The PDK used here is IHP SG13G2 with a modified .lib file: the timing, capacitance and power values were changed, while the .lef, .gds and wire RC files are unchanged. All results below are for the modified .lib, and differ from what the original PDK gives.

===== config.mk =====
export PLATFORM = ihp-sg13g2
export DESIGN_NAME = ifetch_pc_unit_flat
export DESIGN_NICKNAME = d
export VERILOG_FILES = /design/src/rtl/ifetch_pc_unit_pkg.sv /design/src/rtl/ifetch_pc_unit_if.sv /design/src/rtl/ifetch_pc_unit_btb_dm.sv /design/src/rtl/ifetch_pc_unit.sv /design/src/flat_wrapper.sv
export SDC_FILE = /design/constraint.sdc
export NUM_CORES = 1
export LEC_CHECK = 0
export ABC_AREA = 1
export BUFFER_PORTS_ARGS = -buffer_cell sg13g2_buf_2
export CAP_MARGIN = 20
export CORE_MARGIN = 24
export CORE_UTILIZATION = 30
export DETAILED_ROUTE_END_ITERATION = 10
export GPL_TIMING_DRIVEN = 1
export LIB_FILES = /design/modified/sg13g2_stdcell_typ_1p20V_25C.lib
export PLACE_DENSITY_LB_ADDON = 0.25
export SYNTH_ARGS = -nofsm -noshare
export SYNTH_HDL_FRONTEND = slang
export SYNTH_SLANG_ARGS = --single-unit

===== constraint.sdc =====
create_clock -name clk -period 2.3 [get_ports clk]
set_input_delay 0.46 -clock clk [delete_from_list [all_inputs] [get_ports clk]]
set_output_delay 0.46 -clock clk [all_outputs]
set_load 0.03 [all_outputs]

===== src/rtl/ifetch_pc_unit_pkg.sv =====
// ============================================================================
//  ifetch_pkg : shared types and constants for the instruction-fetch PC unit
//  Rev 1.0
// ============================================================================
`default_nettype none

package ifetch_pkg;

  localparam logic [31:0] c_PC_INC   = 32'd4;
  localparam logic [31:0] c_RESET_PC = 32'h0000_0000;

  // Tag is sized for the narrowest legal index; unused upper bits stay zero.
  typedef struct packed {
    logic        valid;
    logic [29:0] tag;
    logic [31:0] target;
  } btb_entry_t;

  function automatic logic [29:0] btb_tag(input logic [31:0] pc, input int bits);
    logic [31:0] w_shifted;
    w_shifted = pc >> (bits + 2);
    return w_shifted[29:0];
  endfunction

endpackage

`default_nettype wire


===== src/rtl/ifetch_pc_unit_if.sv =====
// ============================================================================
//  ifetch_pc_unit_if : fetch-side bus (predictor, IF/ID register, EX feedback)
//  Rev 1.0
// ============================================================================
`default_nettype none

interface ifetch_pc_unit_if #(
  parameter int PHT_BITS = 5
);
  logic [31:0]         pc_if;
  logic                pred_taken_if;
  logic [PHT_BITS-1:0] pht_idx_if;
  logic                id_valid;
  logic                id_ready;
  logic [31:0]         id_pc;
  logic                id_pred_taken;
  logic [31:0]         id_pred_target;
  logic [PHT_BITS-1:0] id_pht_idx;
  logic                ex_redirect;
  logic [31:0]         ex_redirect_pc;
  logic                ex_btb_we;
  logic [31:0]         ex_btb_pc;
  logic [31:0]         ex_btb_target;

  modport master (
    output pc_if, id_valid, id_pc, id_pred_taken, id_pred_target, id_pht_idx,
    input  pred_taken_if, pht_idx_if, id_ready,
    input  ex_redirect, ex_redirect_pc, ex_btb_we, ex_btb_pc, ex_btb_target
  );

  modport slave (
    input  pc_if, id_valid, id_pc, id_pred_taken, id_pred_target, id_pht_idx,
    output pred_taken_if, pht_idx_if, id_ready,
    output ex_redirect, ex_redirect_pc, ex_btb_we, ex_btb_pc, ex_btb_target
  );
endinterface

`default_nettype wire


===== src/rtl/ifetch_pc_unit_btb_dm.sv =====
// ============================================================================
//  btb_dm : direct-mapped BTB, combinational read, one synchronous write port
//  Rev 1.0
// ============================================================================
`default_nettype none

module btb_dm
  import ifetch_pkg::*;
#(
  parameter int ENTRIES = 16,
  parameter int BITS    = 4
) (
  input  wire logic        clk,
  input  wire logic        rst_n,
  input  wire logic [31:0] i_rd_pc,
  output logic             o_hit,
  output logic [31:0]      o_target,
  input  wire logic        i_we,
  input  wire logic [31:0] i_wr_pc,
  input  wire logic [31:0] i_wr_target
);

  logic [ENTRIES-1:0] r_valid;
  logic [29:0]        r_tag    [ENTRIES];
  logic [31:0]        r_target [ENTRIES];

  logic [BITS-1:0]    w_rd_idx;
  logic [BITS-1:0]    w_wr_idx;
  btb_entry_t         w_rd_entry;

  assign w_rd_idx = i_rd_pc[BITS+1:2];
  assign w_wr_idx = i_wr_pc[BITS+1:2];

  // Read sees pre-write contents; a same-cycle write lands on the next edge.
  assign w_rd_entry = '{valid:  r_valid[w_rd_idx],
                        tag:    r_tag[w_rd_idx],
                        target: r_target[w_rd_idx]};

  assign o_hit    = w_rd_entry.valid && (w_rd_entry.tag == btb_tag(i_rd_pc, BITS));
  assign o_target = w_rd_entry.target;

  always_ff @(posedge clk or negedge rst_n) begin
    if (!rst_n) begin
      r_valid <= '0;
    end else if (i_we) begin
      r_valid[w_wr_idx] <= 1'b1;
    end
  end

  // Payload needs no reset: it is only observed through a valid bit.
  always_ff @(posedge clk) begin
    if (i_we) begin
      r_tag[w_wr_idx]    <= btb_tag(i_wr_pc, BITS);
      r_target[w_wr_idx] <= i_wr_target;
    end
  end

endmodule

`default_nettype wire


===== src/rtl/ifetch_pc_unit.sv =====
// ============================================================================
//  ifetch_pc_unit : fetch PC register, BTB-based next-PC select, IF/ID register
//  Rev 1.0
// ============================================================================
`default_nettype none

module ifetch_pc_unit
  import ifetch_pkg::*;
#(
  parameter logic [31:0] RESET_PC    = c_RESET_PC,
  parameter int          BTB_ENTRIES = 16,
  parameter int          BTB_BITS    = 4,
  parameter int          PHT_BITS    = 5
) (
  input wire logic          clk,
  input wire logic          rst_n,
  ifetch_pc_unit_if.master  bus
);

  logic [31:0]         r_pc;
  logic                r_id_valid;
  logic [31:0]         r_id_pc;
  logic                r_id_taken;
  logic [31:0]         r_id_target;
  logic [PHT_BITS-1:0] r_id_pht;

  logic                w_btb_hit;
  logic [31:0]         w_btb_target;
  logic                w_taken_sel;
  logic [31:0]         w_next_pc;
  logic                w_adv;

  btb_dm #(
    .ENTRIES (BTB_ENTRIES),
    .BITS    (BTB_BITS)
  ) u_btb (
    .clk         (clk),
    .rst_n       (rst_n),
    .i_rd_pc     (r_pc),
    .o_hit       (w_btb_hit),
    .o_target    (w_btb_target),
    .i_we        (bus.ex_btb_we),
    .i_wr_pc     (bus.ex_btb_pc),
    .i_wr_target (bus.ex_btb_target)
  );

  assign w_taken_sel = w_btb_hit & bus.pred_taken_if;
  assign w_next_pc   = w_taken_sel ? w_btb_target : (r_pc + c_PC_INC);
  assign w_adv       = !r_id_valid || bus.id_ready;

  // Redirect outranks advance; on redirect the IF/ID payload holds but is invalid.
  always_ff @(posedge clk or negedge rst_n) begin
    if (!rst_n) begin
      r_pc        <= RESET_PC;
      r_id_valid  <= 1'b0;
      r_id_pc     <= '0;
      r_id_taken  <= 1'b0;
      r_id_target <= '0;
      r_id_pht    <= '0;
    end else if (bus.ex_redirect) begin
      r_pc       <= bus.ex_redirect_pc;
      r_id_valid <= 1'b0;
    end else if (w_adv) begin
      r_pc        <= w_next_pc;
      r_id_valid  <= 1'b1;
      r_id_pc     <= r_pc;
      r_id_taken  <= w_taken_sel;
      r_id_target <= w_next_pc;
      r_id_pht    <= bus.pht_idx_if;
    end
  end

  assign bus.pc_if          = r_pc;
  assign bus.id_valid       = r_id_valid;
  assign bus.id_pc          = r_id_pc;
  assign bus.id_pred_taken  = r_id_taken;
  assign bus.id_pred_target = r_id_target;
  assign bus.id_pht_idx     = r_id_pht;

endmodule

`default_nettype wire


===== src/flat_wrapper.sv =====
// flat-port wrapper written by rule: the top's interface ports become plain ports
module ifetch_pc_unit_flat import ifetch_pkg::*;
#(
  parameter logic [31:0] RESET_PC    = c_RESET_PC,
  parameter int          BTB_ENTRIES = 16,
  parameter int          BTB_BITS    = 4,
  parameter int          PHT_BITS    = 5
)
  (clk, rst_n, bus_pc_if, bus_id_valid, bus_id_pc, bus_id_pred_taken, bus_id_pred_target, bus_id_pht_idx, bus_pred_taken_if, bus_pht_idx_if, bus_id_ready, bus_ex_redirect, bus_ex_redirect_pc, bus_ex_btb_we, bus_ex_btb_pc, bus_ex_btb_target);
  ifetch_pc_unit_if #(.PHT_BITS(PHT_BITS)) bus_i ();
  input wire logic clk;
  input wire logic rst_n;
  output wire logic [$bits(bus_i.pc_if)-1:0] bus_pc_if;
  output wire logic [$bits(bus_i.id_valid)-1:0] bus_id_valid;
  output wire logic [$bits(bus_i.id_pc)-1:0] bus_id_pc;
  output wire logic [$bits(bus_i.id_pred_taken)-1:0] bus_id_pred_taken;
  output wire logic [$bits(bus_i.id_pred_target)-1:0] bus_id_pred_target;
  output wire logic [$bits(bus_i.id_pht_idx)-1:0] bus_id_pht_idx;
  input wire logic [$bits(bus_i.pred_taken_if)-1:0] bus_pred_taken_if;
  input wire logic [$bits(bus_i.pht_idx_if)-1:0] bus_pht_idx_if;
  input wire logic [$bits(bus_i.id_ready)-1:0] bus_id_ready;
  input wire logic [$bits(bus_i.ex_redirect)-1:0] bus_ex_redirect;
  input wire logic [$bits(bus_i.ex_redirect_pc)-1:0] bus_ex_redirect_pc;
  input wire logic [$bits(bus_i.ex_btb_we)-1:0] bus_ex_btb_we;
  input wire logic [$bits(bus_i.ex_btb_pc)-1:0] bus_ex_btb_pc;
  input wire logic [$bits(bus_i.ex_btb_target)-1:0] bus_ex_btb_target;
  assign bus_pc_if = bus_i.pc_if;
  assign bus_id_valid = bus_i.id_valid;
  assign bus_id_pc = bus_i.id_pc;
  assign bus_id_pred_taken = bus_i.id_pred_taken;
  assign bus_id_pred_target = bus_i.id_pred_target;
  assign bus_id_pht_idx = bus_i.id_pht_idx;
  assign bus_i.pred_taken_if = bus_pred_taken_if;
  assign bus_i.pht_idx_if = bus_pht_idx_if;
  assign bus_i.id_ready = bus_id_ready;
  assign bus_i.ex_redirect = bus_ex_redirect;
  assign bus_i.ex_redirect_pc = bus_ex_redirect_pc;
  assign bus_i.ex_btb_we = bus_ex_btb_we;
  assign bus_i.ex_btb_pc = bus_ex_btb_pc;
  assign bus_i.ex_btb_target = bus_ex_btb_target;
  ifetch_pc_unit #(.RESET_PC(RESET_PC), .BTB_ENTRIES(BTB_ENTRIES), .BTB_BITS(BTB_BITS), .PHT_BITS(PHT_BITS)) u_core (.clk(clk), .rst_n(rst_n), .bus(bus_i));
endmodule

===== ihp-sg13g2_excerpts/config.mk =====
# From ihp-sg13g2/config.mk (excerpt)
# The design's config.mk overrides what is set with ?=.
export DONT_USE_CELLS += \
sg13g2_lgcp_1 \
sg13g2_sighold \
sg13g2_slgcp_1 \
sg13g2_dfrbp_2
export MIN_ROUTING_LAYER    ?= Metal2
export MAX_ROUTING_LAYER    ?= Metal5

===== ihp-sg13g2_excerpts/tech.lef =====
# From ihp-sg13g2/lef/sg13g2_tech.lef (excerpt)
LAYER Metal2
  TYPE ROUTING ;
  DIRECTION VERTICAL ;
  PITCH 0.48 ;
  WIDTH 0.20 ;
END Metal2
LAYER Metal3
  TYPE ROUTING ;
  DIRECTION HORIZONTAL ;
  PITCH 0.42 ;
  WIDTH 0.20 ;
END Metal3
LAYER Metal4
  TYPE ROUTING ;
  DIRECTION VERTICAL ;
  PITCH 0.48 ;
  WIDTH 0.20 ;
END Metal4
LAYER Metal5
  TYPE ROUTING ;
  DIRECTION HORIZONTAL ;
  PITCH 0.42 ;
  WIDTH 0.20 ;
END Metal5
# From ihp-sg13g2/lef/sg13g2_stdcell.lef (excerpt)
SITE CoreSite
  CLASS CORE ;
  SIZE 0.48 BY 3.78 ;
END CoreSite

===== ihp-sg13g2_excerpts/setRC.tcl =====
# From ihp-sg13g2/setRC.tcl (excerpt)
# Resistance in kohm and capacitance in pF, per um of wire. Final timing uses extracted values instead.
set_layer_rc -layer Metal2 -resistance 2.53519E-03 -capacitance 1.69121E-04
set_layer_rc -layer Metal3 -resistance 1.54329E-03 -capacitance 1.82832E-04
set_layer_rc -layer Metal4 -resistance 6.31424E-04 -capacitance 1.66454E-04
set_layer_rc -layer Metal5 -resistance 6.84051E-04 -capacitance 8.57431E-05
set_wire_rc -signal -resistance 2.07259E-03 -capacitance 1.73072E-04
set_wire_rc -clock -resistance 2.48603E-03 -capacitance 1.44812E-04

===== ihp-sg13g2_excerpts/modified/cells.lib =====
/* modified .lib (not the original values) */
/* Excerpt of the modified library that the flow read. It holds, for a selection of cell families,
   the type with the most instances after synthesis (run 1). Some cells of the worst setup path
   after layout (run 1) are included. Delay tables are given for some arcs of that path, cut to the
   rows and columns near its slews and loads. Of an arc's conditions, only those that set its delay
   on the path are kept. The other tables are samples, cut to their first index points. Other cells,
   attributes and tables are omitted. */
/* /design/modified/sg13g2_stdcell_typ_1p20V_25C.lib (modified) */
library (sg13g2_stdcell_typ_1p20V_25C) {
  delay_model : table_lookup;
  capacitive_load_unit (1,pf);
  leakage_power_unit : "1pW";
  time_unit : "1ns";
  voltage_unit : "1V";
  input_threshold_pct_fall : 50;
  input_threshold_pct_rise : 50;
  nom_voltage : 1.2;
  output_threshold_pct_fall : 50;
  output_threshold_pct_rise : 50;
  slew_lower_threshold_pct_fall : 20;
  slew_lower_threshold_pct_rise : 20;
  slew_upper_threshold_pct_fall : 80;
  slew_upper_threshold_pct_rise : 80;
  power_lut_template (POWER_7x7ds1) {
    variable_1 : input_transition_time;
    variable_2 : total_output_net_capacitance;
  }
  lu_table_template (TIMING_DELAY_7x7ds1) {
    variable_1 : input_net_transition;
    variable_2 : total_output_net_capacitance;
  }
  power_lut_template (passive_POWER_7x1ds1) {
    variable_1 : input_transition_time;
  }
  cell (sg13g2_a21oi_1) {
    area : 9.072;
    cell_leakage_power : 230.099;
    pin (Y) {
      direction : "output";
      function : "!((A1*A2)+B1)";
    }
    pin (A1) {
      direction : "input";
      capacitance : 0.0030742;
    }
    pin (A2) {
      direction : "input";
      capacitance : 0.00311048;
    }
    pin (B1) {
      direction : "input";
      capacitance : 0.00293586;
    }
  }
  cell (sg13g2_a22oi_1) {
    area : 10.8486;
    pin (Y) {
      direction : "output";
      function : "!((A1*A2)+(B1*B2))";
      timing () {
        related_pin : "B1";
        timing_sense : negative_unate;
        timing_type : combinational;
        when : "(A1 * !A2)";
        cell_fall (TIMING_DELAY_7x7ds1) {
          index_1 ("0.0966, 0.174");
          index_2 ("0.001, 0.0234");
          values ( \
            "0.0455517, 0.118843", \
            "0.0565247, 0.140949" \
          );
        }
      }
    }
    pin (A1) {
      direction : "input";
      capacitance : 0.00316568;
    }
    pin (A2) {
      direction : "input";
      capacitance : 0.0031576;
    }
    pin (B1) {
      direction : "input";
      capacitance : 0.00309863;
    }
    pin (B2) {
      direction : "input";
      capacitance : 0.0030757;
    }
  }
  cell (sg13g2_and2_1) {
    area : 9.072;
    cell_leakage_power : 306.87;
    pin (X) {
      direction : "output";
      function : "(A*B)";
      timing () {
        related_pin : "B";
        timing_sense : positive_unate;
        timing_type : combinational;
        cell_fall (TIMING_DELAY_7x7ds1) {
          index_1 ("0.0186, 0.0966, 0.174");
          index_2 ("0.001, 0.0234, 0.039");
          values ( \
            "0.035638, 0.0684197, 0.0887504", \
            "0.0564722, 0.0899099, 0.110324", \
            "0.0701, 0.104319, 0.124803" \
          );
        }
      }
    }
    pin (A) {
      direction : "input";
      capacitance : 0.00256799;
    }
    pin (B) {
      direction : "input";
      capacitance : 0.00256148;
    }
  }
  cell (sg13g2_buf_1) {
    area : 7.2576;
    cell_leakage_power : 265.864;
    pin (X) {
      direction : "output";
      function : "A";
    }
    pin (A) {
      direction : "input";
      capacitance : 0.00244446;
    }
  }
  cell (sg13g2_buf_2) {
    area : 9.072;
    pin (X) {
      direction : "output";
      function : "A";
      timing () {
        related_pin : "A";
        timing_sense : positive_unate;
        timing_type : combinational;
        cell_rise (TIMING_DELAY_7x7ds1) {
          index_1 ("0.0966, 0.174, 0.3294");
          index_2 ("0.001, 0.0468, 0.078, 0.1296, 0.216");
          values ( \
            "0.066391, 0.116953, 0.147992, 0.199042, 0.284359", \
            "0.0835904, 0.135205, 0.166291, 0.217404, 0.302751", \
            "0.108482, 0.163099, 0.193679, 0.244495, 0.329618" \
          );
        }
      }
    }
    pin (A) {
      direction : "input";
      capacitance : 0.0028288;
    }
  }
  cell (sg13g2_dfrbpq_1) {
    area : 48.9888;
    cell_leakage_power : 704.512;
    pin (Q) {
      direction : "output";
      function : "IQ";
      timing () {
        related_pin : "CLK";
        timing_sense : non_unate;
        timing_type : rising_edge;
        cell_rise (TIMING_DELAY_7x7ds1) {
          index_1 ("0.0186, 0.0966");
          index_2 ("0.039, 0.0648, 0.108");
          values ( \
            "0.217195, 0.276128, 0.374153", \
            "0.24857, 0.30721, 0.405299" \
          );
        }
      }
    }
    pin (CLK) {
      direction : "input";
      capacitance : 0.00379446;
      internal_power () {
        rise_power (passive_POWER_7x1ds1) {
          index_1 ("0.0186, 0.0966");
          values ( \
            "0.010384, 0.0100209" \
          );
        }
      }
    }
    pin (D) {
      direction : "input";
      capacitance : 0.00194488;
    }
    pin (RESET_B) {
      direction : "input";
      capacitance : 0.00696872;
    }
    ff (IQ,IQN) {
      clear : "RESET_B'";
      clocked_on : "CLK";
      next_state : "D";
    }
  }
  cell (sg13g2_inv_1) {
    area : 5.4432;
    cell_leakage_power : 95.7649;
    pin (Y) {
      direction : "output";
      function : "!(A)";
      timing () {
        related_pin : "A";
        timing_sense : negative_unate;
        timing_type : combinational;
        cell_rise (TIMING_DELAY_7x7ds1) {
          index_1 ("0.0186, 0.0966, 0.174");
          index_2 ("0.0648, 0.108");
          values ( \
            "0.137665, 0.220044", \
            "0.168326, 0.250779", \
            "0.197308, 0.28004" \
          );
        }
      }
    }
    pin (A) {
      direction : "input";
      capacitance : 0.00384238;
    }
  }
  cell (sg13g2_mux2_1) {
    area : 18.144;
    cell_leakage_power : 537.019;
    pin (X) {
      direction : "output";
      function : "(!S*A0)+(S*A1)";
      timing () {
        related_pin : "A0";
        timing_sense : positive_unate;
        timing_type : combinational;
        cell_rise (TIMING_DELAY_7x7ds1) {
          index_1 ("0.0186, 0.0966");
          index_2 ("0.001, 0.0234, 0.039");
          values ( \
            "0.0567666, 0.107509, 0.139404", \
            "0.0822841, 0.133266, 0.16523" \
          );
        }
      }
    }
    pin (A0) {
      direction : "input";
      capacitance : 0.00358691;
    }
    pin (A1) {
      direction : "input";
      capacitance : 0.00372115;
    }
    pin (S) {
      direction : "input";
      capacitance : 0.0065149;
    }
  }
  cell (sg13g2_nand2_1) {
    area : 7.2576;
    cell_leakage_power : 108.057;
    pin (Y) {
      direction : "output";
      function : "!(A*B)";
      timing () {
        related_pin : "A";
        timing_sense : negative_unate;
        timing_type : combinational;
        cell_rise (TIMING_DELAY_7x7ds1) {
          index_1 ("0.0186, 0.0966, 0.174");
          index_2 ("0.001, 0.0234");
          values ( \
            "0.0159026, 0.0608022", \
            "0.0305939, 0.0906591", \
            "0.0379255, 0.114316" \
          );
        }
      }
      internal_power () {
        related_pin : "B";
        rise_power (POWER_7x7ds1) {
          index_1 ("0.0186, 0.0966");
          index_2 ("0.001, 0.0234");
          values ( \
            "0.00122762, 0.00132047", \
            "0.00113161, 0.0012348" \
          );
        }
      }
    }
    pin (A) {
      direction : "input";
      capacitance : 0.00383829;
    }
    pin (B) {
      direction : "input";
      capacitance : 0.0039609;
    }
  }
  cell (sg13g2_nor2_1) {
    area : 7.2576;
    cell_leakage_power : 117.751;
    pin (Y) {
      direction : "output";
      function : "!(A+B)";
    }
    pin (A) {
      direction : "input";
      capacitance : 0.0040441;
    }
    pin (B) {
      direction : "input";
      capacitance : 0.00388235;
    }
  }
  cell (sg13g2_nor2_2) {
    area : 10.8864;
    pin (Y) {
      direction : "output";
      function : "!(A+B)";
      timing () {
        related_pin : "B";
        timing_sense : negative_unate;
        timing_type : combinational;
        cell_rise (TIMING_DELAY_7x7ds1) {
          index_1 ("0.0186, 0.0966, 0.174");
          index_2 ("0.039, 0.0648");
          values ( \
            "0.105832, 0.160426", \
            "0.131345, 0.186322", \
            "0.15507, 0.211561" \
          );
        }
      }
    }
    pin (A) {
      direction : "input";
      capacitance : 0.00771842;
    }
    pin (B) {
      direction : "input";
      capacitance : 0.00745375;
    }
  }
  cell (sg13g2_o21ai_1) {
    area : 9.072;
    cell_leakage_power : 192.493;
    pin (Y) {
      direction : "output";
      function : "!((A1+A2)*B1)";
      timing () {
        related_pin : "A1";
        timing_sense : negative_unate;
        timing_type : combinational;
        cell_rise (TIMING_DELAY_7x7ds1) {
          index_1 ("0.0186, 0.0966, 0.174");
          index_2 ("0.001, 0.0234");
          values ( \
            "0.0461206, 0.154303", \
            "0.0657903, 0.176662", \
            "0.07858, 0.195798" \
          );
        }
      }
      internal_power () {
        related_pin : "B1";
        rise_power (POWER_7x7ds1) {
          index_1 ("0.0186, 0.0966, 0.174");
          index_2 ("0.001, 0.0234");
          values ( \
            "0.0012946, 0.00168719", \
            "0.00117737, 0.00150676", \
            "0.00129071, 0.00139619" \
          );
        }
      }
    }
    pin (A1) {
      direction : "input";
      capacitance : 0.00320297;
    }
    pin (A2) {
      direction : "input";
      capacitance : 0.00317357;
    }
    pin (B1) {
      direction : "input";
      capacitance : 0.00304915;
    }
  }
  cell (sg13g2_or4_1) {
    area : 14.5152;
    cell_leakage_power : 178.717;
    pin (X) {
      direction : "output";
      function : "(A+B+C+D)";
      timing () {
        related_pin : "A";
        timing_sense : positive_unate;
        timing_type : combinational;
        cell_rise (TIMING_DELAY_7x7ds1) {
          index_1 ("0.0186, 0.0966, 0.174");
          index_2 ("0.001, 0.0234, 0.039");
          values ( \
            "0.0425565, 0.0864303, 0.114267", \
            "0.0696969, 0.113474, 0.14132", \
            "0.0884514, 0.133007, 0.160751" \
          );
        }
      }
    }
    pin (A) {
      direction : "input";
      capacitance : 0.00354535;
    }
    pin (B) {
      direction : "input";
      capacitance : 0.0034211;
    }
    pin (C) {
      direction : "input";
      capacitance : 0.00337621;
    }
    pin (D) {
      direction : "input";
      capacitance : 0.00326374;
    }
  }
  cell (sg13g2_tiehi) {
    area : 7.2576;
    cell_leakage_power : 73.1633;
    pin (L_HI) {
      direction : "output";
      function : "1";
    }
  }
  cell (sg13g2_xnor2_1) {
    area : 14.5152;
    cell_leakage_power : 276.569;
    pin (Y) {
      direction : "output";
      function : "!(A^B)";
      timing () {
        related_pin : "A";
        timing_sense : non_unate;
        timing_type : combinational;
        cell_rise (TIMING_DELAY_7x7ds1) {
          index_1 ("0.0186, 0.0966, 0.174");
          index_2 ("0.001, 0.0234, 0.039");
          values ( \
            "0.0353575, 0.12117, 0.179626", \
            "0.0532596, 0.142079, 0.200771", \
            "0.0643807, 0.160139, 0.219338" \
          );
        }
      }
    }
    pin (A) {
      direction : "input";
      capacitance : 0.00590288;
    }
    pin (B) {
      direction : "input";
      capacitance : 0.00534273;
    }
  }
}

Results with the modified .lib:
# The excerpt's cells in the synthesized netlist (run 1)
# synth_cell_usage
cell_type	count	total_area_um2
nand2_1	1188	8622.0
o21ai_1	1072	9725.2
dfrbpq_1	1047	51291.3
buf_1	435	3157.1
a21oi_1	185	1678.3
a22oi_1	165	1790.0
inv_1	159	865.5
nor2_1	115	834.6
buf_2	50	453.6
and2_1	21	190.5
xnor2_1	19	275.8
mux2_1	15	272.2
nor2_2	3	32.7
or4_1	2	29.0
tiehi	1	7.3
other types (17)	849	8262.8
total	5326	87487.8

# Cell delays on the worst setup path of the routed design (run 1)
# With extracted wires. A load is pins plus wire; the timer also models wire resistance, so a delay can differ from the table's value at that load.
# layout_path_start
path_type	register to register
launch_clk_at_ns	0.2867
# layout_arcs
cell_type	arc	edges	wire_delay_in_ns	in_slew_ns	output_load_pF	arc_delay_ns
dfrbpq_1	CLK->Q	rise->rise	0.0000	0.0187	0.0638	0.2716
nand2_2	B->Y	rise->fall	0.0038	0.2147	0.0158	0.0843
buf_1	A->X	fall->fall	0.0001	0.0563	0.0539	0.1360
inv_1	A->Y	fall->rise	0.0008	0.1215	0.0829	0.2104
buf_2	A->X	rise->rise	0.0007	0.2340	0.0899	0.1857
a22oi_1	B1->Y	rise->fall	0.0061	0.1350	0.0145	0.0985
a221oi_1	A1->Y	fall->rise	0.0003	0.0808	0.0228	0.2276
nand4_1	A->Y	rise->fall	0.0009	0.2366	0.0073	0.1209
nor4_1	D->Y	fall->rise	0.0001	0.0994	0.0044	0.1005
nand2_1	B->Y	rise->fall	0.0000	0.1047	0.0198	0.1056
nor2_2	B->Y	fall->rise	0.0002	0.0898	0.0411	0.1331
buf_2	A->X	rise->rise	0.0002	0.1366	0.0418	0.1200
nand4_1	A->Y	rise->fall	0.0011	0.0680	0.0123	0.1165
and2_1	B->X	fall->fall	0.0003	0.1174	0.0172	0.0842
nand2_1	A->Y	fall->rise	0.0003	0.0369	0.0030	0.0238
# layout_capture
t_arrival_ns	2.3203
t_required_ns	2.4995
setup_slack_ns	0.1792

Results with the modified .lib:
==> metrics.md, run 1 <==
| Metric | Value |
|---|---|
| GP Congestion | about 0.50 |
| Vias in the first global route | roughly 42000 |
| Die area | 346000 um^2 |
| Total Routed Length | ~230000 um |
| Hold buffers post-CTS | 0 |
| Initial antenna violation count | 0 |
| Critical path endpoint category | register |
| Run status | finished, violations left |
| Register area | ~51000 um^2 |
| First-pass GRT wire length | 329000 um |
| Hold crit path type | register to register |
| Syn Std Cell Area | between 80000 and 90000 um^2 |
| Placed Instance Area | 98400 um^2 |
| Core Area | ~290000 um^2 |
| Root buf cell | buf_16 |
| Setup WS post-layout | approximately 0.18 ns |
| Clock latency on the worst-skew pair | approximately 0.31 ns |
| Maximum VDD drop | about 0.012 V |
| Crit share post-route | 0.922 |
| Nets | between 7000 and 8000 |
| Dpl hpwl | around 180000 um |
| Worst Setup Start Kind | register |
| Worst clock skew | 0.0225 ns |
| Syn Area/Cell | roughly 16 um^2 |
| Clk pwr share | 0.331 |
| P_sw | 12600 uW |
| H-tree Lvls | 5 |
| Sink Count | 1047 |
| Residual DRC | 0 |
| Synthesis-to-layout area growth | 22.0% |
| Vias after detailed routing | about 41000 |
| Worst-path fanout max | 7 |
| Final Hold Vio Count | 0 |
| Row Count | 142 |
| Lkg Pwr | about 16 uW |
| Ports | 210 |
| Via density | about 6 |
| Fin. max-slew vios | 0 |
| Yosys top cell area share | 0.586 |
| WL/cell | about 33 um |
| Post-Syn Instances | between 5000 and 6000 |
| All-Layer GR Usage | 0.0831 |
| Reg clk slew, reported paths | 0.02 ns |
| Synth Flop Type | dfrbpq_1 |
| Top cells by area, synth | dfrbpq_1, o21ai_1, nand2_1 |
| Share of cells above drive strength 1 | 0.0731 |
| Final Power | approximately 52000 uW |
| Synth Register Bits | around 1000 |
| Violated checks | max-fanout violations |
| Critical Path RT | ~2.5 ns |
| Multi-input logic area | roughly 31000 um^2 |
| Max-fanout violation count | 1 |
| Tapcells | 0 |
| Max Freq | between 400 and 500 MHz |
| Cts bufs inserted | 180 |
| Int Pwr | 39900 uW |
| Initial Utilization | 0.302 |
| Ys Warns | 1 |
| Setup WS pre-CTS | -0.0497 ns |
| Iter 0 DRT Violations | slightly above 2000 |
| CTS tree | done |
| PwrDens | between 400 and 500 nW/um^2 |
| RSZ-0062 raised after global routing | no |
| Sequential-to-total area share from yosys stat | 0.586 |
| Max_slew headroom | 0.827 |
| Comb pwr share | 0.118 |
| Total grt overflow | 0 |
| Post-route ant nets | 0 |
| Die Wd | just under 600 um |
| Worst-Margin Slew | 0.433 ns |
| Netlist cell types | 32 |
| Die Y | between 500 and 600 um |
| Fill count | approximately 18000 |
| Max cap viols | 0 |
| # port buffers | roughly 210 |
| CP arrival | 2.32 ns |
| Finished Cell Area | 107000 um^2 |
| Initial DRT Pass Iterations | 5 |
| Switch share | 0.240 |
| Cell accounting for the most synthesized area | dfrbpq_1 |
| Final TNS setup | 0 ns |
| Minimum period implied by the final worst setup slack | about 2.1 ns |
| Clock buffer depth | 4 |
| Largest net degree at the start of global routing | 17 |
| Seq pwr share | 0.551 |
| Most instantiated cells after synthesis | nand2_1, o21ai_1, dfrbpq_1 |
| Critical setup path kind | register to register |
| Most common cell in the netlist | nand2_1 |
| Endpoints failing setup | 0 |
## cell families after synthesis
logic type,synth area share
multiplexers,0.00311
XOR/XNOR,0.00315
AO/OA/AOI/OAI,0.162
other,0.0000830
AND/OR/NAND/NOR,0.192
buffers and inverters,0.0538
flip-flops,0.586
## per-layer routing
metal   up-vias  wire, um  part of all wire  global-route usage
Metal5        -        16          0.000070                   0
Metal4        4      5020             0.022            0.000724
Metal3      627    110000              0.48               0.148
Metal2    19300    114000              0.50               0.187
Metal1    21100         -                 -                   -
## stage by stage
stage | hold WS [ns] | std cells | util
final | 0.221 | 6949 | 0.368
after global routing | 0.166 | 6948 | 0.368
after CTS | 0.149 | 6948 | 0.368
after detailed placement | 0.217 | 6764 | 0.340
after global placement | 0.216 | 6764 | 0.340
after floorplan | 0.209 | 6253 | -
## worst max-delay path, stage by stage (launching register included)
cell and delay, ns:
dfrbpq_1 0.27, nand2_2 0.08, buf_1 0.14, inv_1 0.21
buf_2 0.19, a22oi_1 0.10, a221oi_1 0.23, nand4_1 0.12
nor4_1 0.10, nand2_1 0.11, nor2_2 0.13, buf_2 0.12
nand4_1 0.12, and2_1 0.08, nand2_1 0.02
## repair_timing
item,in CTS,in global routing
pin swaps,0,6
setup buffers,0,0
resized for setup,1,6
cloned,0,0
endpoints found under the setup margin,11,63
## sequential cells by signal, summed over array words and instances, names as in the netlist
name                       cells
u_core.u_btb.r_valid          16
u_core.bus.id_pht_idx          5
u_core.bus.pc_if              32
u_core.u_btb.r_tag           416
u_core.bus.id_pred_taken       1
u_core.u_btb.r_target        512
u_core.bus.id_pc              32
u_core.bus.id_valid            1
u_core.bus.id_pred_target     32
## power groups by stage
stage               clock network (uW)  logic, uW  registers, uW
global route                     18100       6990          29100
global placement                     0       6060          28900
floorplan                            0       3720          28800
CTS                              17400       6180          28900
detailed placement                   0       6150          29000
finish                           17400       6170          28900
## worst paths after layout
check	slack [ns]	depth (start not counted)	end	startpoint
worst max-delay path	0.18	14	u_core.bus.pc_if[28]$_DFFE_PN0P_	u_core.bus.pc_if[5]$_DFFE_PN0P_
worst min-delay path	0.22	2	u_core.u_btb.r_target[12][22]$_DFFE_PP_	u_core.u_btb.r_target[12][22]$_DFFE_PP_
worst max register to register	0.18	14	u_core.bus.pc_if[28]$_DFFE_PN0P_	u_core.bus.pc_if[5]$_DFFE_PN0P_
worst min register to register	0.22	2	u_core.u_btb.r_target[12][22]$_DFFE_PP_	u_core.u_btb.r_target[12][22]$_DFFE_PP_
max in group asynchronous	1.34	4	u_core.bus.pc_if[3]$_DFFE_PN0P_	rst_n
min in group asynchronous	0.37	1	u_core.bus.id_pred_target[19]$_DFFE_PN0P_	rst_n
## cell type report
class                   count  area share
flip-flops and latches   1047       0.480
inverters                 159     0.00812
diodes                      1   0.0000510
clock buffers             184      0.0779
multi-input cells        3622       0.295
tie cells                 928      0.0631
repair buffers           1008      0.0755
## layout by cell type, fill, tap and decap left out, types with 6 or more instances in the layout
| cell | synthesis | routed |
|---|---|---|
| a221oi_1 | 46 | 46 |
| nor4_1 | 7 | 7 |
| tiehi | 1 | 928 |
| a22oi_1 | 165 | 165 |
| nor2b_1 | 11 | 11 |
| buf_16 | 1 | 183 |
| mux2_1 | 15 | 15 |
| buf_2 | 50 | 285 |
| nand4_1 | 13 | 13 |
| buf_1 | 435 | 699 |
| a21oi_1 | 185 | 185 |
| xnor2_1 | 19 | 19 |
| a21o_1 | 23 | 23 |
| nand2b_1 | 353 | 353 |
| nand3_1 | 355 | 355 |
| and2_1 | 21 | 21 |
| nor3_1 | 12 | 12 |
| nand2_1 | 1188 | 1188 |
| dfrbpq_1 | 1047 | 1045 |
| nor2_1 | 115 | 114 |
| buf_4 | 8 | 19 |
| buf_8 | 3 | 6 |
| o21ai_1 | 1072 | 1072 |
| inv_1 | 159 | 158 |
No activity file was read; power rests on OpenSTA's default activity.
==> run 2: changes to the inputs <==
--- a/config.mk
+++ b/config.mk
@@ -8,8 +8,11 @@
 export ABC_AREA = 1
 export BUFFER_PORTS_ARGS = -buffer_cell sg13g2_buf_2
 export CAP_MARGIN = 20
+export CELL_PAD_IN_SITES_DETAIL_PLACEMENT = 1
+export CELL_PAD_IN_SITES_GLOBAL_PLACEMENT = 1
 export CORE_MARGIN = 24
 export CORE_UTILIZATION = 30
+export CTS_CLUSTER_DIAMETER = 200
 export DETAILED_ROUTE_END_ITERATION = 10
 export GPL_TIMING_DRIVEN = 1
 export LIB_FILES = /design/modified/sg13g2_stdcell_typ_1p20V_25C.lib
Results with the modified .lib:
==> metrics.md, run 2 (synthesized netlist as in run 1, its figures left out) <==
| Metric | Value |
|---|---|
| Run status | finished, violations left |
| Violated checks | max-fanout violations |
| Lkg Pwr | roughly 15 uW |
| R2R depth | 18 |
| Endpoints failing setup | 0 |
| Dpl hpwl | approximately 190000 um |
| Setup slack, reg-to-reg | approximately 0.2 ns |
| Largest net degree at the start of global routing | 17 |
| Wire length on Metal2 | ~130000 um |
| Commonest non-fill, non-tap cell in the layout | nand2_1 |
| Max reg flops | roughly 500 |
| Tapcells | 0 |
| Clock latency on the worst-skew pair | 0.31 ns |
| Ports | 210 |
| Minimum period implied by the final worst setup slack | 2.10 ns |
| Die Wd | 588 um |
| Max Freq | 476 MHz |
| Routed length on Metal3 | about 110000 um |
| Worst Setup Start Kind | register |
| Largest Register | u_core.u_btb.r_target |
| Worst-Margin Slew | roughly 0.85 ns |
| Hold crit path type | register to register |
| Top Registers | u_core.u_btb.r_target: 512 flops, u_core.u_btb.r_tag: 416 flops |
| GP Congestion | roughly 0.51 |
| CP arrival | 2.29 ns |
| Core Area | 290000 um^2 |
| # port buffers | around 210 |
| H-tree Lvls | 5 |
| CTS tree | done |
| Placed Instance Area | 98500 um^2 |
| Nets | approximately 7000 |
| Residual DRC | 0 |
| Max cap viols | 0 |
| Critical path endpoint category | register |
| RSZ-0062 raised after global routing | no |
| Die Y | approximately 600 um |
| Hold buffers post-CTS | 0 |
| Vias after detailed routing | about 41000 |
| Via density | 5.92 |
| Hold path startpoint | u_core.u_btb.r_target[0][12]$_DFFE_PP_ |
| Final Hold Vio Count | 0 |
| Initial antenna violation count | 1 |
| Fill count | around 20000 |
| Share of cells above drive strength 1 | 0.0747 |
| Initial DRT Pass Iterations | 5 |
| Row Count | ~140 |
| Iter 0 DRT Violations | between 2000 and 2500 |
| Clock buffer depth | 4 |
| Fin cells | just under 7000 |
| Worst clock skew | 0.0123 ns |
| Hold Path Depth | 2 |
| DR WL Metal4 | ~4200 um |
| Worst-path fanout max | 8 |
| Finished Cell Area | between 100000 and 150000 um^2 |
| RR Endpoint | u_core.bus.id_pred_target[16]$_DFFE_PN0P_ |
| Crit share post-route | 0.913 |
| Total grt overflow | 0 |
| Post-route ant nets | 0 |
| First-pass GRT wire length | around 350000 um |
| WHS | 0.221 ns |
| Placed cells | roughly 6800 |
| Total Routed Length | between 200000 and 250000 um |
| Setup Buffers After CTS | 0 |
| Fin. max-slew vios | 0 |
| Cts bufs inserted | between 150 and 200 |
| Max-fanout violation count | 1 |
| Initial Utilization | 0.302 |
| Reg clk slew, reported paths | approximately 0.020 ns |
| Synthesis-to-layout area growth | 22.1% |
| Vias in the first global route | between 40000 and 50000 |
| Crit Reg-Reg Startpoint | u_core.bus.pc_if[3]$_DFFE_PN0P_ |
| All-Layer GR Usage | 0.0895 |
| Sink Count | ~1000 |
| PwrDens | 493 nW/um^2 |
| Max_slew headroom | 0.660 |
| Commonest non-fill, non-tap cells in the layout | nand2_1, o21ai_1, dfrbpq_1 |
| Min-Delay Endpoint | u_core.u_btb.r_target[0][12]$_DFFE_PP_ |
| Critical setup path kind | register to register |
| Root buf cell | buf_16 |
| Critical Path RT | 2.49 ns |
| Maximum VDD drop | 0.0237 V |
| WL/cell | around 35 um |
| Die area | between 300000 and 400000 um^2 |
## run 2: power by group
part	internal (uW)	switching (uW)	total [uW]
logic	1780	4560	6350
clock network	10600	6820	17400
registers	27500	1430	28900
total	39900	12800	52700
## run 2: how the worst max path moves through the flow
stage,startpoint,to,slack (ns),cells after the start
6_report,u_core.bus.pc_if[3]$_DFFE_PN0P_,u_core.bus.id_pred_target[16]$_DFFE_PN0P_,0.20,18
5_1_grt,u_core.bus.pc_if[3]$_DFFE_PN0P_,u_core.bus.pc_if[11]$_DFFE_PN0P_,0.002,17
4_1_cts,u_core.bus.pc_if[3]$_DFFE_PN0P_,u_core.bus.id_pred_target[16]$_DFFE_PN0P_,0.07,19
3_5_place_dp,u_core.bus.pc_if[3]$_DFFE_PN0P_,u_core.bus.id_pred_target[16]$_DFFE_PN0P_,-0.04,18
3_3_place_gp,u_core.bus.pc_if[2]$_DFFE_PN0P_,u_core.bus.pc_if[1]$_DFFE_PN0P_,-0.01,17
2_1_floorplan,u_core.bus.pc_if[5]$_DFFE_PN0P_,u_core.bus.id_pred_target[30]$_DFFE_PN0P_,0.57,22
## run 2: layer usage
layer,GRT usage,share of wire,vias up
Metal5,0,0.00014,-
Metal4,0.00109,0.017,2
Metal3,0.154,0.47,483
Metal2,0.207,0.52,19600
Metal1,-,-,21100
## run 2: layout make-up
cell class                 instances  area (um^2)  share of cell area
antenna                            1         5.44           0.0000510
multi-input combinational       3622        31500               0.295
clock buffer                     184         8320              0.0778
timing repair buffer            1011         8080              0.0756
sequential                      1047        51300               0.480
tie                              928         6740              0.0631
inverter                         159          867             0.00812
## run 2: metrics by stage
step,utilization,setup TNS (ns),power [uW],setup WS [ns]
2_1_floorplan,-,0,32500,0.575
3_3_place_gp,0.340,-0.0382,35100,-0.0119
3_5_place_dp,0.340,-0.693,35400,-0.0428
4_1_cts,0.368,0,52800,0.0658
5_1_grt,0.368,0,54600,0.00249
6_report,0.369,0,52700,0.200
## run 2: worst max-delay path, cell delays in order (launching register included)
cell and delay, ns:
dfrbpq_2 0.21, inv_1 0.08, nor2_1 0.05, buf_2 0.11
buf_1 0.15, buf_1 0.11, a22oi_1 0.07, nand3_1 0.05
a21o_1 0.09, nand3_1 0.07, nand4_1 0.21, nor4_2 0.19
and2_1 0.08, nand2_2 0.07, nor2_1 0.07, buf_2 0.08
buf_1 0.13, a22oi_1 0.10, o21ai_1 0.04
## run 2: timing repair
item                                   in CTS  in global routing
endpoints found under the hold margin       0                  0
setup endpoints to repair                  40                 61
resized for setup                           3                  4
==> run 3: changes to the inputs <==
--- a/config.mk
+++ b/config.mk
@@ -17,6 +17,8 @@
 export GPL_TIMING_DRIVEN = 1
 export LIB_FILES = /design/modified/sg13g2_stdcell_typ_1p20V_25C.lib
 export PLACE_DENSITY_LB_ADDON = 0.25
+export RECOVER_POWER = 100
+export REMOVE_ABC_BUFFERS = 1
 export SYNTH_ARGS = -nofsm -noshare
 export SYNTH_HDL_FRONTEND = slang
 export SYNTH_SLANG_ARGS = --single-unit
Results with the modified .lib:
==> metrics.md, run 3 (synthesized netlist as in run 1, its figures left out) <==
| Metric | Value |
|---|---|
| H-tree Lvls | 5 |
| Max_slew headroom | 0.828 |
| Lkg Pwr | between 10 and 15 uW |
| WL/cell | ~37 um |
| Row Count | approximately 140 |
| Worst clock skew | approximately 0.019 ns |
| Die Wd | 588 um |
| Endpoints failing setup | 0 |
| CP arrival | between 2 and 2.5 ns |
| GP Congestion | approximately 0.51 |
| Max Freq | around 470 MHz |
| Iter 0 DRT Violations | around 1900 |
| Setup WS pre-CTS | -0.111 ns |
| Setup slack, reg-to-reg | approximately 0.17 ns |
| Crit share post-route | 0.927 |
| Share of cells above drive strength 1 | 0.0632 |
| Worst-path fanout max | 7 |
| # port buffers | around 210 |
| Die Y | ~600 um |
| Critical path endpoint category | register |
| Cells along the critical path | buf_2 > inv_1 > nor2_1 > inv_1 > buf_2 > a21oi_1 > nand3_1 > nand3b_1 > buf_1 > nand2b_1 > nand4_1 > nor4_2 > buf_2 > and2_1 > nand2_2 > nand2_1 > buf_2 > nor2_1 > a22oi_1 > buf_8 > nand3_1 |
| Placed cells | 6831 |
| Vias in the first global route | 44300 |
| Worst Setup Start Kind | register |
| Initial Utilization | 0.302 |
| Post-route ant nets | 0 |
| Root buf cell | buf_16 |
| Final Power | around 53000 uW |
| Initial antenna violation count | 3 |
| Critical setup path kind | register to register |
| Violated checks | max-fanout violations |
| CTS tree | done |
| Critical Path RT | around 2.5 ns |
| Tapcells | 0 |
| Cts bufs inserted | 180 |
| Via density | about 6 |
| WHS | about 0.22 ns |
| Largest Register | u_core.u_btb.r_target |
| All-Layer GR Usage | 0.0941 |
| Final core utilization | 0.371 |
| Max reg flops | about 500 |
| Total Routed Length | approximately 260000 um |
| Fin. max-slew vios | 0 |
| Nets | 7120 |
| Top Registers | u_core.u_btb.r_target: 512 flops, u_core.u_btb.r_tag: 416 flops |
| Maximum VDD drop | ~0.0098 V |
| Run status | finished, violations left |
| CP max-delay cell | a22oi_1 |
| Diode count | 0 |
| Reg clk slew, reported paths | 0.02 ns |
| Worst-Margin Slew | between 0.4 and 0.5 ns |
| Minimum period implied by the final worst setup slack | ~2.1 ns |
| Ports | 210 |
| Hold buffers post-CTS | 0 |
| Max-fanout violation count | 1 |
| PwrDens | 491 nW/um^2 |
| Max cap viols | 0 |
| Largest net degree at the start of global routing | 17 |
| Synthesis-to-layout area growth | 22.9% |
| Crit-path max cell delay | 0.18 ns |
| Commonest non-fill, non-tap cell in the layout | nand2_1 |
| First-pass GRT wire length | 366000 um |
| Top cell by count, worst path | buf_2 |
| Dpl hpwl | a little over 200000 um |
| Sink Count | 1047 |
| Residual DRC | 0 |
| Commonest non-fill, non-tap cells in the layout | nand2_1, o21ai_1, dfrbpq_1 |
| Fin cells | around 7000 |
| Clock buffer depth | 4 |
| Core Area | a little under 300000 um^2 |
| Vias after detailed routing | about 42000 |
| Setup WS post-layout | between 0.15 and 0.2 ns |
| Total grt overflow | 0 |
| Die area | about 350000 um^2 |
| Clock latency on the worst-skew pair | 0.30 ns |
| Hold crit path type | register to register |
| Initial DRT Pass Iterations | 5 |
| Final Hold Vio Count | 0 |
run 3: per-stage QoR:
stage	TNS, ns	instance area (um^2)
after floorplan	-346.97	90400
after global placement	-0.273	99500
after detailed placement	-0.420	99500
after CTS	0	108000
after global routing	-0.0129	108000
final	0	108000
run 3: routing by layer:
layer | up-vias | GRT usage | routed length (um)
Metal5 | - | 0 | 114
Metal4 | 13 | 0.00353 | 7050
Metal3 | 618 | 0.160 | 120000
Metal2 | 20100 | 0.218 | 130000
Metal1 | 21200 | - | -
run 3: power by group:
group / switching (uW) / total [uW] / internal, uW
Clock: 6870 / 17500 / 10600
Sequential: 1430 / 28900 / 27500
Combinational: 4540 / 6380 / 1840
run 3: final timing paths:
path,startpoint,end,depth (start not counted)
max,u_core.bus.pc_if[5]$_DFFE_PN0P_,u_core.bus.pc_if[26]$_DFFE_PN0P_,21
min,u_core.u_btb.r_valid[14]$_DFFE_PN0P_,u_core.u_btb.r_valid[14]$_DFFE_PN0P_,1
max reg2reg,u_core.bus.pc_if[5]$_DFFE_PN0P_,u_core.bus.pc_if[26]$_DFFE_PN0P_,21
min reg2reg,u_core.u_btb.r_valid[14]$_DFFE_PN0P_,u_core.u_btb.r_valid[14]$_DFFE_PN0P_,1
max in group asynchronous,rst_n,u_core.bus.id_pc[14]$_DFFE_PN0P_,4
min in group asynchronous,rst_n,u_core.bus.id_pred_target[23]$_DFFE_PN0P_,1
run 3: final cells by class:
class	instances	area (um^2)
clock buffer	184	8320
fill	20500	182000
inverter	159	869
multi-input combinational	3622	31500
sequential	1047	51300
tie	928	6740
timing repair buffer	1075	8810
run 3: repair_timing:
| item | 4_1_cts | 5_1_grt |
|---|---|---|
| setup buffers | 0 | 0 |
| pin swaps | 1 | 1 |
| setup endpoints to repair | 12 | 59 |
| resized for setup | 6 | 16 |
run 3: worst max-delay path, delay by kind of cell, from the launching register on:
kind	cells	cell delay (ns)
AND/OR/NAND/NOR	11	0.83
AO/OA/AOI/OAI	2	0.25
flip-flops	1	0.17
buffers and inverters	8	0.77
